[src/rtl/vector_result_serializer.sv]
// rtl/vector_result_serializer.sv - snapshots Q lanes of acc/ai results and streams them as 2Q words
// Optional drop counter built only when RESULT_SERIALIZER_DROP_CNT_EN is defined.
module vector_result_serializer #(
  parameter int Q     = 4,
  parameter int IDX_W = $clog2(2*Q)
) (
  input  logic                clk,
  input  logic                rst,
  input  logic                capture,
  input  logic [Q-1:0][31:0]  acc_in,
  input  logic [Q-1:0][31:0]  ai_in,
  output logic [31:0]         m_data,
  output logic                m_valid,
  input  logic                m_ready,
  output logic [IDX_W-1:0]    m_idx,
  output logic                m_last,
  output logic                busy,
  output logic [15:0]         drop_cnt
);

  localparam logic [1:0] IDLE     = 2'd0;
  localparam logic [1:0] SEND_ACC = 2'd1;
  localparam logic [1:0] SEND_AI  = 2'd2;

  localparam logic [IDX_W-1:0] ACC_END   = IDX_W'(Q - 1);
  localparam logic [IDX_W-1:0] FRAME_END = IDX_W'(2*Q - 1);

  logic [1:0]              state_q, state_d;
  logic [IDX_W-1:0]        idx_q, idx_d;
  logic [2*Q-1:0][31:0]    frame_q, frame_d;
  logic                    accept;
  logic                    last_accept;
  logic                    take;

  // A capture landing on the final handshake starts the next frame with no idle gap.
  always_comb begin
    accept      = (state_q != IDLE) && m_ready;
    last_accept = accept && (state_q == SEND_AI) && (idx_q == FRAME_END);
    take        = capture && ((state_q == IDLE) || last_accept);
    state_d     = state_q;
    idx_d       = idx_q;
    frame_d     = frame_q;
    if (accept) begin
      idx_d = idx_q + IDX_W'(1);
      if ((state_q == SEND_ACC) && (idx_q == ACC_END)) begin
        state_d = SEND_AI;
      end
      if (last_accept) begin
        state_d = IDLE;
        idx_d   = '0;
      end
    end
    if (take) begin
      state_d = SEND_ACC;
      idx_d   = '0;
      for (int i = 0; i < Q; i++) begin
        frame_d[i]     = acc_in[i];
        frame_d[Q + i] = ai_in[i];
      end
    end
  end

  always_ff @(posedge clk) begin
    if (rst) begin
      state_q <= IDLE;
      idx_q   <= '0;
      frame_q <= '0;
    end else begin
      state_q <= state_d;
      idx_q   <= idx_d;
      frame_q <= frame_d;
    end
  end

  assign busy    = (state_q != IDLE);
  assign m_valid = busy;
  assign m_idx   = idx_q;
  assign m_data  = busy ? frame_q[idx_q] : 32'd0;
  assign m_last  = (state_q == SEND_AI) && (idx_q == FRAME_END);

`ifdef RESULT_SERIALIZER_DROP_CNT_EN
  logic [15:0] drop_q, drop_d;

  always_comb begin
    drop_d = drop_q;
    if (capture && busy && !last_accept && (drop_q != 16'hFFFF)) begin
      drop_d = drop_q + 16'd1;
    end
  end

  always_ff @(posedge clk) begin
    if (rst) begin
      drop_q <= '0;
    end else begin
      drop_q <= drop_d;
    end
  end

  assign drop_cnt = drop_q;
`else
  assign drop_cnt = 16'd0;
`endif

endmodule

[config.mk]
export PLATFORM = asap7
export DESIGN_NAME = vector_result_serializer
export DESIGN_NICKNAME = d
export VERILOG_FILES = /design/src/rtl/vector_result_serializer.sv
export SDC_FILE = /design/constraint.sdc
export NUM_CORES = 1
export LEC_CHECK = 0
export ABC_AREA = 1
export BUFFER_PORTS_ARGS = -buffer_cell BUFx2_ASAP7_75t_R
export CORE_ASPECT_RATIO = 0.8
export CORE_UTILIZATION = 49
export CORNER = BC
export DETAILED_ROUTE_END_ITERATION = 8
export HOLD_SLACK_MARGIN = 5.0
export PLACE_DENSITY = 0.72
export RECOVER_POWER = 100
export REMOVE_ABC_BUFFERS = 1
export SETUP_SLACK_MARGIN = 40.0
export SYNTH_ARGS = -nofsm -noshare
export SYNTH_HDL_FRONTEND = slang
export SYNTH_SLANG_ARGS = --single-unit
[constraint.sdc]
# times in ps, capacitances in fF
create_clock -name clk -period 500 [get_ports clk]
set_input_delay 100 -clock clk [delete_from_list [all_inputs] [get_ports clk]]
set_output_delay 100 -clock clk [all_outputs]
set_load 5 [all_outputs]
---- After elaboration in Yosys (flattened, before gate mapping) ----
Index checks and enable logic that the tools add are counted.
storage, ports and cells
  register bits after elaboration ......... 261
  output and inout port bits .............. 54
cells by class
  add/subtract/negate cells ............... 1
  magnitude comparators ................... 1
  eq/ne operators ......................... 4
  mux-type cells .......................... 8
  reductions and logical operators ........ 15
operators by type and width
  kind                                                                   number
  32-bit binary-select mux with 3-bit select                             1
  32-bit two-way mux                                                     2
  1-bit logical AND                                                      6
  2-bit nonzero test                                                     3
  3-bit by 4-bit < comparator with 1-bit output (second input constant)  1
  2-bit two-way mux                                                      2
  2-bit AND reduction                                                    2
  3-bit by 1-bit adder with 3-bit output (second input constant)         1
  3-bit by 2-bit == test with 1-bit output (second input constant)       1
  3-bit == test (second input constant)                                  1
  3-bit two-way mux                                                      1
  3-bit nonzero test                                                     1
  2-bit by 1-bit == test with 1-bit output (second input constant)       1
  2-bit == test (second input constant)                                  1
  2-bit zero test                                                        1
  1-bit two-way mux                                                      2
  2-bit OR reduction                                                     1
  1-bit logical OR                                                       1

---- Depth between registers and ports, before layout ----
Gate-level depths: netlist of run 1.
  word-level depth ........................ 8
  gate-level depth with buffers ........... 9
  mapped depth without buffers ............ 7

---- Worst setup path before layout of run 1 ----
Ideal clock, no wire load.
  path kind ............................... register to output
  from .................................... reg idx_q[0] (netlist: m_idx[0])
  to ...................................... out m_data[11]
  arrival time ............................ 191.6 ps
  required time ........................... 400.0 ps
  path slack .............................. 208.4 ps
  stages on the path, launching flop included .. 8
  buffers on the path ..................... 2
  cells stage by stage .................... DFFHQNx1 > BUFx2 > INVx1 > BUFx2 > OA21x2 > OAI21x1 > AO21x1 > AOI21x1
between the ends
  word-level cells in the longest chain between the ends .. 3
ends and longest elaborated chain
  what                                        line  source
  start, declared                             29    logic [IDX_W-1:0] idx_q, idx_d;
  start signal, assigned                      70    idx_q <= idx_d;
  32-bit binary-select mux with 3-bit select  78    assign m_data = busy ? frame_q[idx_q] : 32'd0;
  32-bit two-way mux (implied by the code)    78
  32-bit two-way mux                          78
  end, declared                               12    output logic [31:0] m_data,
No other way between the ends. The select of a mux whose other input is x is not followed.

---- Worst setup path in the final report of run 1 ----
  from .................................... reg idx_q[0] (netlist: m_idx[0])
  to ...................................... out m_data[20]
The elaborated chain is that of the path after synthesis.

==> results.ini, run 1 <==
[run_status]
status = finished, violations left
violations = capacitance limit, slew limit

[cts]
cts_hold_buf = 0
clockRootBuffer = BUFx8
cts_tree = built
numCtsBuffers = 15
clock_path_buffers = 3
clock_latency_ps = 62
cts_max_level = 1
post_cts_resized = 0
path_clk_slew_ps = 16
postCtsSetupBuffers = 0
cts.sinks = 261

[sta]
maxSlewHeadroom_pct = -33.5
worst_clock_skew_ps = 4.58
worst_pin_slew_ps = 427
period_needed_ps = 453
hold_viol_final = 0
setup-tns-final_ps = 0
rsz0062_at_grt = false
fmax_mhz = 2210
setup_violations = 0
report.final.slew_viol_count = 120
min_period_over_period_pct = 90.6

[routing]
wl_m2_mm = 2.03
dr.first_iter.drc_count = 335
via_count = 16153
drc = 0
postRouteWirelength_mm = 4.97
dr_wl_m3_mm = 2.26
m4_length_um = 496
first_pass_iters = 3
ant_nets = 0
routedWlPerCell_um = 2.24
vias_per_cell = 7.28

[place]
gp_congestion = 0.567
place_hpwl_mm = 3.39
numPortBuffers = 297

[pwr]
p_leak_nw = 148
ir_worst_vdd_uv = 3360
power_density_nw_per_um2 = 7820
totalPowerFinal_mw = 1.92

[synth]
yosys.area.top_type_share_pct = 34.2
synth_cell_type_count = 23
ys_seq_area_share_pct = 34.2
yosys-top-cells-area = DFFHQNx1 34%, OAI21x1 16%, AOI21x1 14%
syn_inst = 1870
syn-cell-area_um2 = 223
synth_flop_cell = DFFHQNx1
yosys_warnings = 1
ys_ff_latch = 261
yosys.area.top_type = DFFHQNx1
async_reset_ff_share_pct = 0
ys_top_cells_by_count = 318 x NAND2x1, 298 x OAI21x1, 268 x AOI21x1, 268 x INVx1, 261 x DFFHQNx1
yosysMostFrequentCell = NAND2x1
postSynthAreaPerCell_um2 = 0.119

[floorplan]
boundaryPins = 314
rows = 70
fp.dieH_um = 21.1
dieArea_um2 = 544
core-area_um2 = 449
die_w_um = 25.8
start_util_pct = 49.6

[grt]
grt_usage_pct = 10.9
grt_first_pass_wirelength_mm = 7.73
first_global_vias = 15171
grt_start_max_net_pins = 128
grt_overflow = 0

[layout]
layout-drive-gt1-share_pct = 22.3
nFillCells = 2396
fin_util_pct = 54.6
nNetsFinal = 2330
syn2layout_area_growth_pct = 10.0
antenna_cells = 0

[worst_setup_path]
critPathRequiredTime_ps = 400
slowest_delay_ps = 63
path_common_cell = BUFx2
cp_max_fo = 83
end_kind = primary output
critPathKind = flop to primary output
cp.arrival_ps = 353
cp_cell_sequence = BUFx6f -> INVx1 -> BUFx2 -> OA21x2 -> OAI21x1 -> AO21x1 -> AOI21x1 -> BUFx2
crit_slowest_cell = BUFx2
startpoint_type = flop

[hold_path]
hp-class = flop to flop

[run]
maxCapViolations = 2

==> metal layers <==
layer  part of all wire, %  global-route usage [%]  vias up
M7                       0                       0        -
M6                       0                       0        0
M5                     3.8                    2.07        0
M4                      10                    2.82      212
M3                      45                    21.2      955
M2                      41                    27.1     8616
M1                       -                       -     6370
==> final cells by class <==
type | count | area (um^2) | area share (%)
clock inverters | 1 | 0.0729 | 0.0297
tie cells | 16 | 0.700 | 0.286
repair buffers | 343 | 26.2 | 10.7
flip-flops and latches | 261 | 76.1 | 31.1
clock buffers | 24 | 6.05 | 2.47
well taps | 140 | 4.08 | 1.67
multi-input cells | 1164 | 120 | 49.0
inverters | 269 | 11.8 | 4.82
==> logic make-up (layout without fill, tap and decap cells) <==
kind of cell	after synthesis	after routing	synth area share (%)
AO/OA/AOI/OAI	783	783	38.7
AND/OR/NAND/NOR	379	379	15.0
flip-flops	261	261	34.2
other	1	16	0.0196
XOR/XNOR	2	2	0.144
buffers and inverters	444	637	12.0
==> report_power, final <==
group / switching (mW) / total, mW / leakage (nW) / internal, mW
Clock: 0.280 / 0.616 / 5.95 / 0.335
Sequential: 0.0176 / 0.869 / 42.5 / 0.851
Combinational: 0.275 / 0.431 / 100 / 0.156
==> critical path, delay by kind of cell (launching register included) <==
family	cells	cell delay, ps
AOI/OAI and AO/OA	4	71
buffers and inverters	4	155
DFF	1	49
==> per-stage QoR <==
stage | setup WS [ps] | cell area, um^2 | instances | hold slack [ps]
4_1_cts | 61.8 | 246 | 2217 | 43.4
3_3_place_gp | 131 | 239 | 2191 | 42.8
2_1_floorplan | -4101 | 209 | 1710 | 41.8
3_5_place_dp | 131 | 240 | 2192 | 43.1
6_report | 47.2 | 245 | 2218 | 43.2
5_1_grt | 31.7 | 245 | 2218 | 44.9
==> state kept, by name, summed over array words and instances, names as in the netlist <==
signal and count:
frame_q 256, m_idx 3, state_q 2
==> cell usage in the layout, fill, tap and decap left out, types with 2 or more instances in the layout <==
cell	count
INVx3	2
BUFx2	319
BUFx16f	13
TIELOx1	16
NAND2x1	318
AOI21x1	268
BUFx4f	4
OAI21x1	298
DFFHQNx1	260
OA21x2	88
AND3x1	27
XOR2x2	2
BUFx8	4
BUFx6f	9
INVx1	267
BUFx3	14
NOR2x1	29
BUFx12	3
AO21x1	129
==> worst paths after layout <==
check                             from                        end  slack [ps]  depth (start not counted)
min reg2reg  frame_q[139]$_SDFFE_PP0P_  frame_q[139]$_SDFFE_PP0P_          43                          3
max              m_idx[0]$_SDFFE_PP0P_                 m_data[20]          47                          8
min          frame_q[139]$_SDFFE_PP0P_  frame_q[139]$_SDFFE_PP0P_          43                          3
max reg2reg      m_idx[1]$_SDFFE_PP0P_   frame_q[28]$_SDFFE_PP0P_          87                          8
No activity file was read; power rests on OpenSTA's default activity.
==> inputs of run 2 (changes only) <==
- RECOVER_POWER: 100 -> 50
==> run 2 against run 1 <==
- largest power group unchanged
- critical endpoint is now m_data[27]
- register-to-register slack improved by 13 ps
- worst setup slack improved by 18 ps
- maximum frequency increased by 4.3%
- the run still ends with capacitance limit, slew limit unresolved
==> results.ini, run 2 (synthesized netlist as in run 1, its figures left out) <==
[place]
numPortBuffers = 297
place_ws_ps = 131
gp_congestion = 0.567
dpl_cell_area_um2 = 240
place_hpwl_mm = 3.39

[sta]
layout_setup_ws_ps = 65.6
worst_clock_skew_ps = 4.58
setup_violations = 0
period_needed_ps = 434
fmax_mhz = 2300
report.final.slew_viol_count = 120
rsz0062_at_grt = false
min_period_over_period_pct = 86.9
hold_viol_final = 0
maxSlewHeadroom_pct = -31.3
worst_pin_slew_ps = 420

[cts]
cts.sinks = 261
clock_path_buffers = 3
postCtsSetupBuffers = 0
numCtsBuffers = 15
cts_tree = built
post_cts_resized = 0
path_clk_slew_ps = 16
clock_latency_ps = 62
clockRootBuffer = BUFx8
cts_max_level = 1
cts_hold_buf = 0

[worst_setup_path]
crit_end = m_data[27]
reg2reg_from = m_idx[1]$_SDFFE_PP0P_
critPathRequiredTime_ps = 400
r2r_cells = 8
cp_max_fo = 83
r2r-end = frame_q[91]$_SDFFE_PP0P_
critPathKind = flop to primary output
cp.arrival_ps = 334
worstSetupStartpoint = m_idx[0]$_SDFFE_PP0P_
worst-r2r-setup-slack_ps = 100
startpoint_type = flop
end_kind = primary output

[layout]
nNetsFinal = 2330
final_cell_mix = 318 x NAND2x1, 313 x BUFx2, 298 x OAI21x1, 268 x AOI21x1, 266 x INVx1
layout_commonest_cell = NAND2x1
layout-drive-gt1-share_pct = 22.4
fin_util_pct = 54.6
design_area_um2 = 245
syn2layout_area_growth_pct = 10.1
largest_reg_flops = 256
antenna_cells = 0
regMostFlops = frame_q
nFillCells = 2391

[pwr]
power_density_nw_per_um2 = 7810
p_leak_nw = 149
p_comb_share_pct = 22.5
switching_share_pct = 29.9
switchingPower_mw = 0.573
seq_power_share_pct = 45.4
clock_power_share_pct = 32.2
p_int_mw = 1.34
ir_worst_vdd_uv = 3360

[run_status]
violations = capacitance limit, slew limit
status = finished, violations left

[grt]
grt_first_pass_wirelength_mm = 7.73
first_global_vias = 15171
grt_start_max_net_pins = 128
grt_overflow = 0
grt_usage_pct = 10.9

[hold_path]
hp-start = frame_q[139]$_SDFFE_PP0P_
hp-class = flop to flop

[run]
maxCapViolations = 2

[routing]
drc = 0
dr.first_iter.drc_count = 335
via_count = 16159
first_pass_iters = 3
postRouteWirelength_mm = 4.97
routedWlPerCell_um = 2.24
ant_nets = 0
vias_per_cell = 7.29

[floorplan]
die_w_um = 25.8
start_util_pct = 49.6
rows = 70
dieArea_um2 = 544
fp.dieH_um = 21.1
boundaryPins = 314
core-area_um2 = 449

[run 2: cell count changes in the layout (fill, tap and decap cells not counted)]
cell,delta
BUFx2,-6
BUFx3,+5
BUFx6f,+1
DFFHQNx1,-1
DFFHQNx2,+1
INVx1,-1
INVx2,+1
[run 2: worst min-delay path by stage]
stage / endpoint / slack [ps] / cells past startpoint
global route: frame_q[179]$_SDFFE_PP0P_ / 45 / 3
detailed placement: frame_q[245]$_SDFFE_PP0P_ / 43 / 3
floorplan: frame_q[100]$_SDFFE_PP0P_ / 42 / 3
global placement: frame_q[155]$_SDFFE_PP0P_ / 43 / 3
CTS: frame_q[245]$_SDFFE_PP0P_ / 43 / 3
finish: frame_q[139]$_SDFFE_PP0P_ / 43 / 3
[run 2: stage by stage]
| step | power, mW | setup TNS (ps) | instances | hold slack, ps |
|---|---|---|---|---|
| final | 1.92 | 0 | 2218 | 43.2 |
| after global routing | 1.96 | 0 | 2218 | 44.9 |
| after CTS | 1.93 | 0 | 2217 | 43.4 |
| after detailed placement | 1.33 | 0 | 2192 | 43.1 |
| after global placement | 1.32 | 0 | 2191 | 42.8 |
| after floorplan | 1.51 | -1064370 | 1710 | 41.8 |
[run 2: worst max-delay path, cell delays in order (launching register included)]
cell and delay [ps]:
DFFHQNx2 50, BUFx6f 45, INVx2 16, BUFx3 43, OA21x2 33, OAI21x1 8, AO21x1 21, AOI21x1 9
BUFx2 24
[run 2: layer usage]
layer	global-route usage, %	vias to the layer above	wire [um]
M7	0	-	0
M6	0	0	0
M5	2.07	0	188
M4	2.82	212	498
M3	21.2	957	2260
M2	27.1	8620	2030
M1	-	6370	-
[run 2: layout make-up]
class | instances | area [um^2] | area share, %
clock inverter | 1 | 0.0729 | 0.0297
multi-input combinational | 1164 | 120 | 48.9
timing repair buffer | 343 | 26.4 | 10.7
tie | 16 | 0.700 | 0.285
tap | 140 | 4.08 | 1.66
clock buffer | 24 | 6.05 | 2.47
inverter | 269 | 11.8 | 4.82
sequential | 261 | 76.1 | 31.0
[run 2: power by group through the flow]
stage                     clock [mW]  sequential, mW  combinational [mW]
final                          0.616           0.869               0.430
after global routing           0.642           0.870               0.451
after CTS                      0.621           0.870               0.435
after detailed placement           0           0.894               0.434
after global placement             0           0.894               0.430
after floorplan                    0           0.897               0.611
==> inputs of run 3 (changes only) <==
--- a/config.mk
+++ b/config.mk
@@ -9,9 +9,9 @@
 export BUFFER_PORTS_ARGS = -buffer_cell BUFx2_ASAP7_75t_R
 export CORE_ASPECT_RATIO = 0.8
-export CORE_UTILIZATION = 49
+export CORE_UTILIZATION = 46
 export CORNER = BC
 export DETAILED_ROUTE_END_ITERATION = 8
 export HOLD_SLACK_MARGIN = 5.0
-export PLACE_DENSITY = 0.72
+export PLACE_DENSITY = 0.68
 export RECOVER_POWER = 50
 export REMOVE_ABC_BUFFERS = 1
==> constraint.sdc (replaced) <==
# times in ps, capacitances in fF
create_clock -name clk -period 500 [get_ports clk]
set_input_delay 0 -clock clk [delete_from_list [all_inputs] [get_ports clk]]
set_output_delay 0 -clock clk [all_outputs]
set_load 5 [all_outputs]
==> run 3 against run 2 <==
- the run ends with hold timing unresolved
- wire length up 26%
- clock-buffer cell count down 3
- critical path depth unchanged
- core utilization up 11 points
- cell count up 43%
- worst setup slack worse by 26 ps
- sequential power about the same
- maximum frequency down 5.7%
==> results.ini, run 3 (synthesized netlist as in run 1, its figures left out) <==
[place]
numPortBuffers = 297
dpl_cell_area_um2 = 238
gp_congestion = 0.557
place_inst = 2180
place_hpwl_mm = 3.38
place_ws_ps = 154

[worst_setup_path]
cp_cell_sequence = NOR2x1 -> NAND2x1 -> NOR2x1 -> AOI21x1 -> BUFx2 -> OAI21x1 -> AOI21x1 -> BUFx2
cp_top_family = simple AND/OR/NAND/NOR gates
critPathRequiredTime_ps = 556
cp.arrival_ps = 517
crit_slowest_cell = NOR2x1
startpoint_type = flop
critPathKind = flop to flop
cp_max_fo = 55
crit_buf_inv = 2
end_kind = flop
slowest_delay_ps = 93

[run]
maxCapViolations = 0

[grt]
grt_overflow = 0
grt_first_pass_wirelength_mm = 8.72
grt_start_max_net_pins = 111
first_global_vias = 17573
grt_usage_pct = 11.5

[pwr]
ir_worst_vdd_uv = 3260
totalPowerFinal_mw = 2.05
clock_power_share_pct = 27.2
p_comb_share_pct = 30.2
seq_power_share_pct = 42.5
p_leak_nw = 199
p_int_mw = 1.42
switching_share_pct = 30.7
power_density_nw_per_um2 = 6510
switchingPower_mw = 0.629

[sta]
period_needed_ps = 461
setup_violations = 0
worst_pin_slew_ps = 311
min_period_over_period_pct = 92.1
hold_viol_final = 152
layout_setup_ws_ps = 39.5
rsz0062_at_grt = false
report.final.slew_viol_count = 0
maxSlewHeadroom_pct = 2.83
setup-tns-final_ps = 0
fmax_mhz = 2170
worst_clock_skew_ps = 7.12
hold_slack_ps = -47.4

[cts]
clock_latency_ps = 66
path_clk_slew_ps = 14
postCtsSetupBuffers = 0
cts_tree = built
cts.sinks = 261
cts_max_level = 1
clock_path_buffers = 3
numCtsBuffers = 15
clockRootBuffer = BUFx8

[routing]
first_pass_iters = 6
drc = 0
vias_per_cell = 6.52
dr.first_iter.drc_count = 352
dr_wl_m3_mm = 3.16
via_count = 20755
routedWlPerCell_um = 1.97
postRouteWirelength_mm = 6.26
ant_nets = 0
wl_m2_mm = 2.20
m4_length_um = 651

[layout]
largest_reg_flops = 256
syn2layout_area_growth_pct = 41.2
final_cell_mix = 1281 x BUFx2, 318 x NAND2x1, 298 x OAI21x1, 268 x AOI21x1, 267 x INVx1
layout-drive-gt1-share_pct = 46.8
design_area_um2 = 314
antenna_cells = 0
fin_util_pct = 65.8
nNetsFinal = 3291
fin_cells = 3182
layout_commonest_cell = BUFx2
regMostFlops = frame_q

[floorplan]
dieArea_um2 = 577
die_w_um = 26.6
boundaryPins = 314
rows = 72
start_util_pct = 46.6
fp.dieH_um = 21.7
core-area_um2 = 478

[run_status]
violations = hold timing
status = finished, violations left

[hold_path]
hp-class = input port to flop

[run 3: cell count changes in the layout (fill, tap and decap cells not counted), sizes merged]
cell | previous run | this run
INV | 270 | 272
BUF | 367 | 1325
[run 3: worst paths after layout]
kind | slack, ps | depth (start not counted) | start | to
setup / recovery | 39 | 8 | m_idx[0]$_SDFFE_PP0P_ | frame_q[154]$_SDFFE_PP0P_
hold / removal | -47 | 3 | acc_in[119] | frame_q[119]$_SDFFE_PP0P_
setup reg to reg | 39 | 8 | m_idx[0]$_SDFFE_PP0P_ | frame_q[154]$_SDFFE_PP0P_
hold reg to reg | 44 | 3 | frame_q[2]$_SDFFE_PP0P_ | frame_q[2]$_SDFFE_PP0P_
[run 3: repair_timing]
| item | in CTS | in global routing |
|---|---|---|
| hold endpoints to repair | 261 | 261 |
| hold buffers | 444 | 532 |
| resized for setup | 0 | 0 |
| setup endpoints to repair | 0 | 0 |
[run 3: per-layer routing]
| layer | share of wire (%) | vias to the layer above | GRT usage (%) |
|---|---|---|---|
| M4 | 10 | 221 | 2.69 |
| M3 | 51 | 1280 | 22.9 |
| M6 | 0 | 0 | 0 |
| M5 | 3.8 | 0 | 2.66 |
| M2 | 35 | 10963 | 27.5 |
| M1 | - | 8291 | - |
| M7 | 0 | - | 0 |
[run 3: power groups by stage]
stage	Clock, mW	Combinational, mW	Sequential [mW]
2_1_floorplan	0	0.611	0.897
3_3_place_gp	0	0.431	0.896
3_5_place_dp	0	0.432	0.896
4_1_cts	0.558	0.513	0.872
5_1_grt	0.580	0.644	0.872
6_report	0.558	0.620	0.871
[run 3: layout make-up]
cell class              count  area (um^2)
repair buffers           1304         96.5
clock buffers              21         4.94
fillers                  2332          163
tie cells                  16        0.700
inverters                 269         11.8
well taps                 144         4.20
flip-flops and latches    261         76.1
clock inverters             3        0.219
multi-input cells        1164          120
[run 3: tightest hold or removal path, delay by kind of cell]
family,cells,cell delay [ps]
buffers and inverters,1,11
and+or+nand+nor,1,9
AOI/OAI and AO/OA,1,7
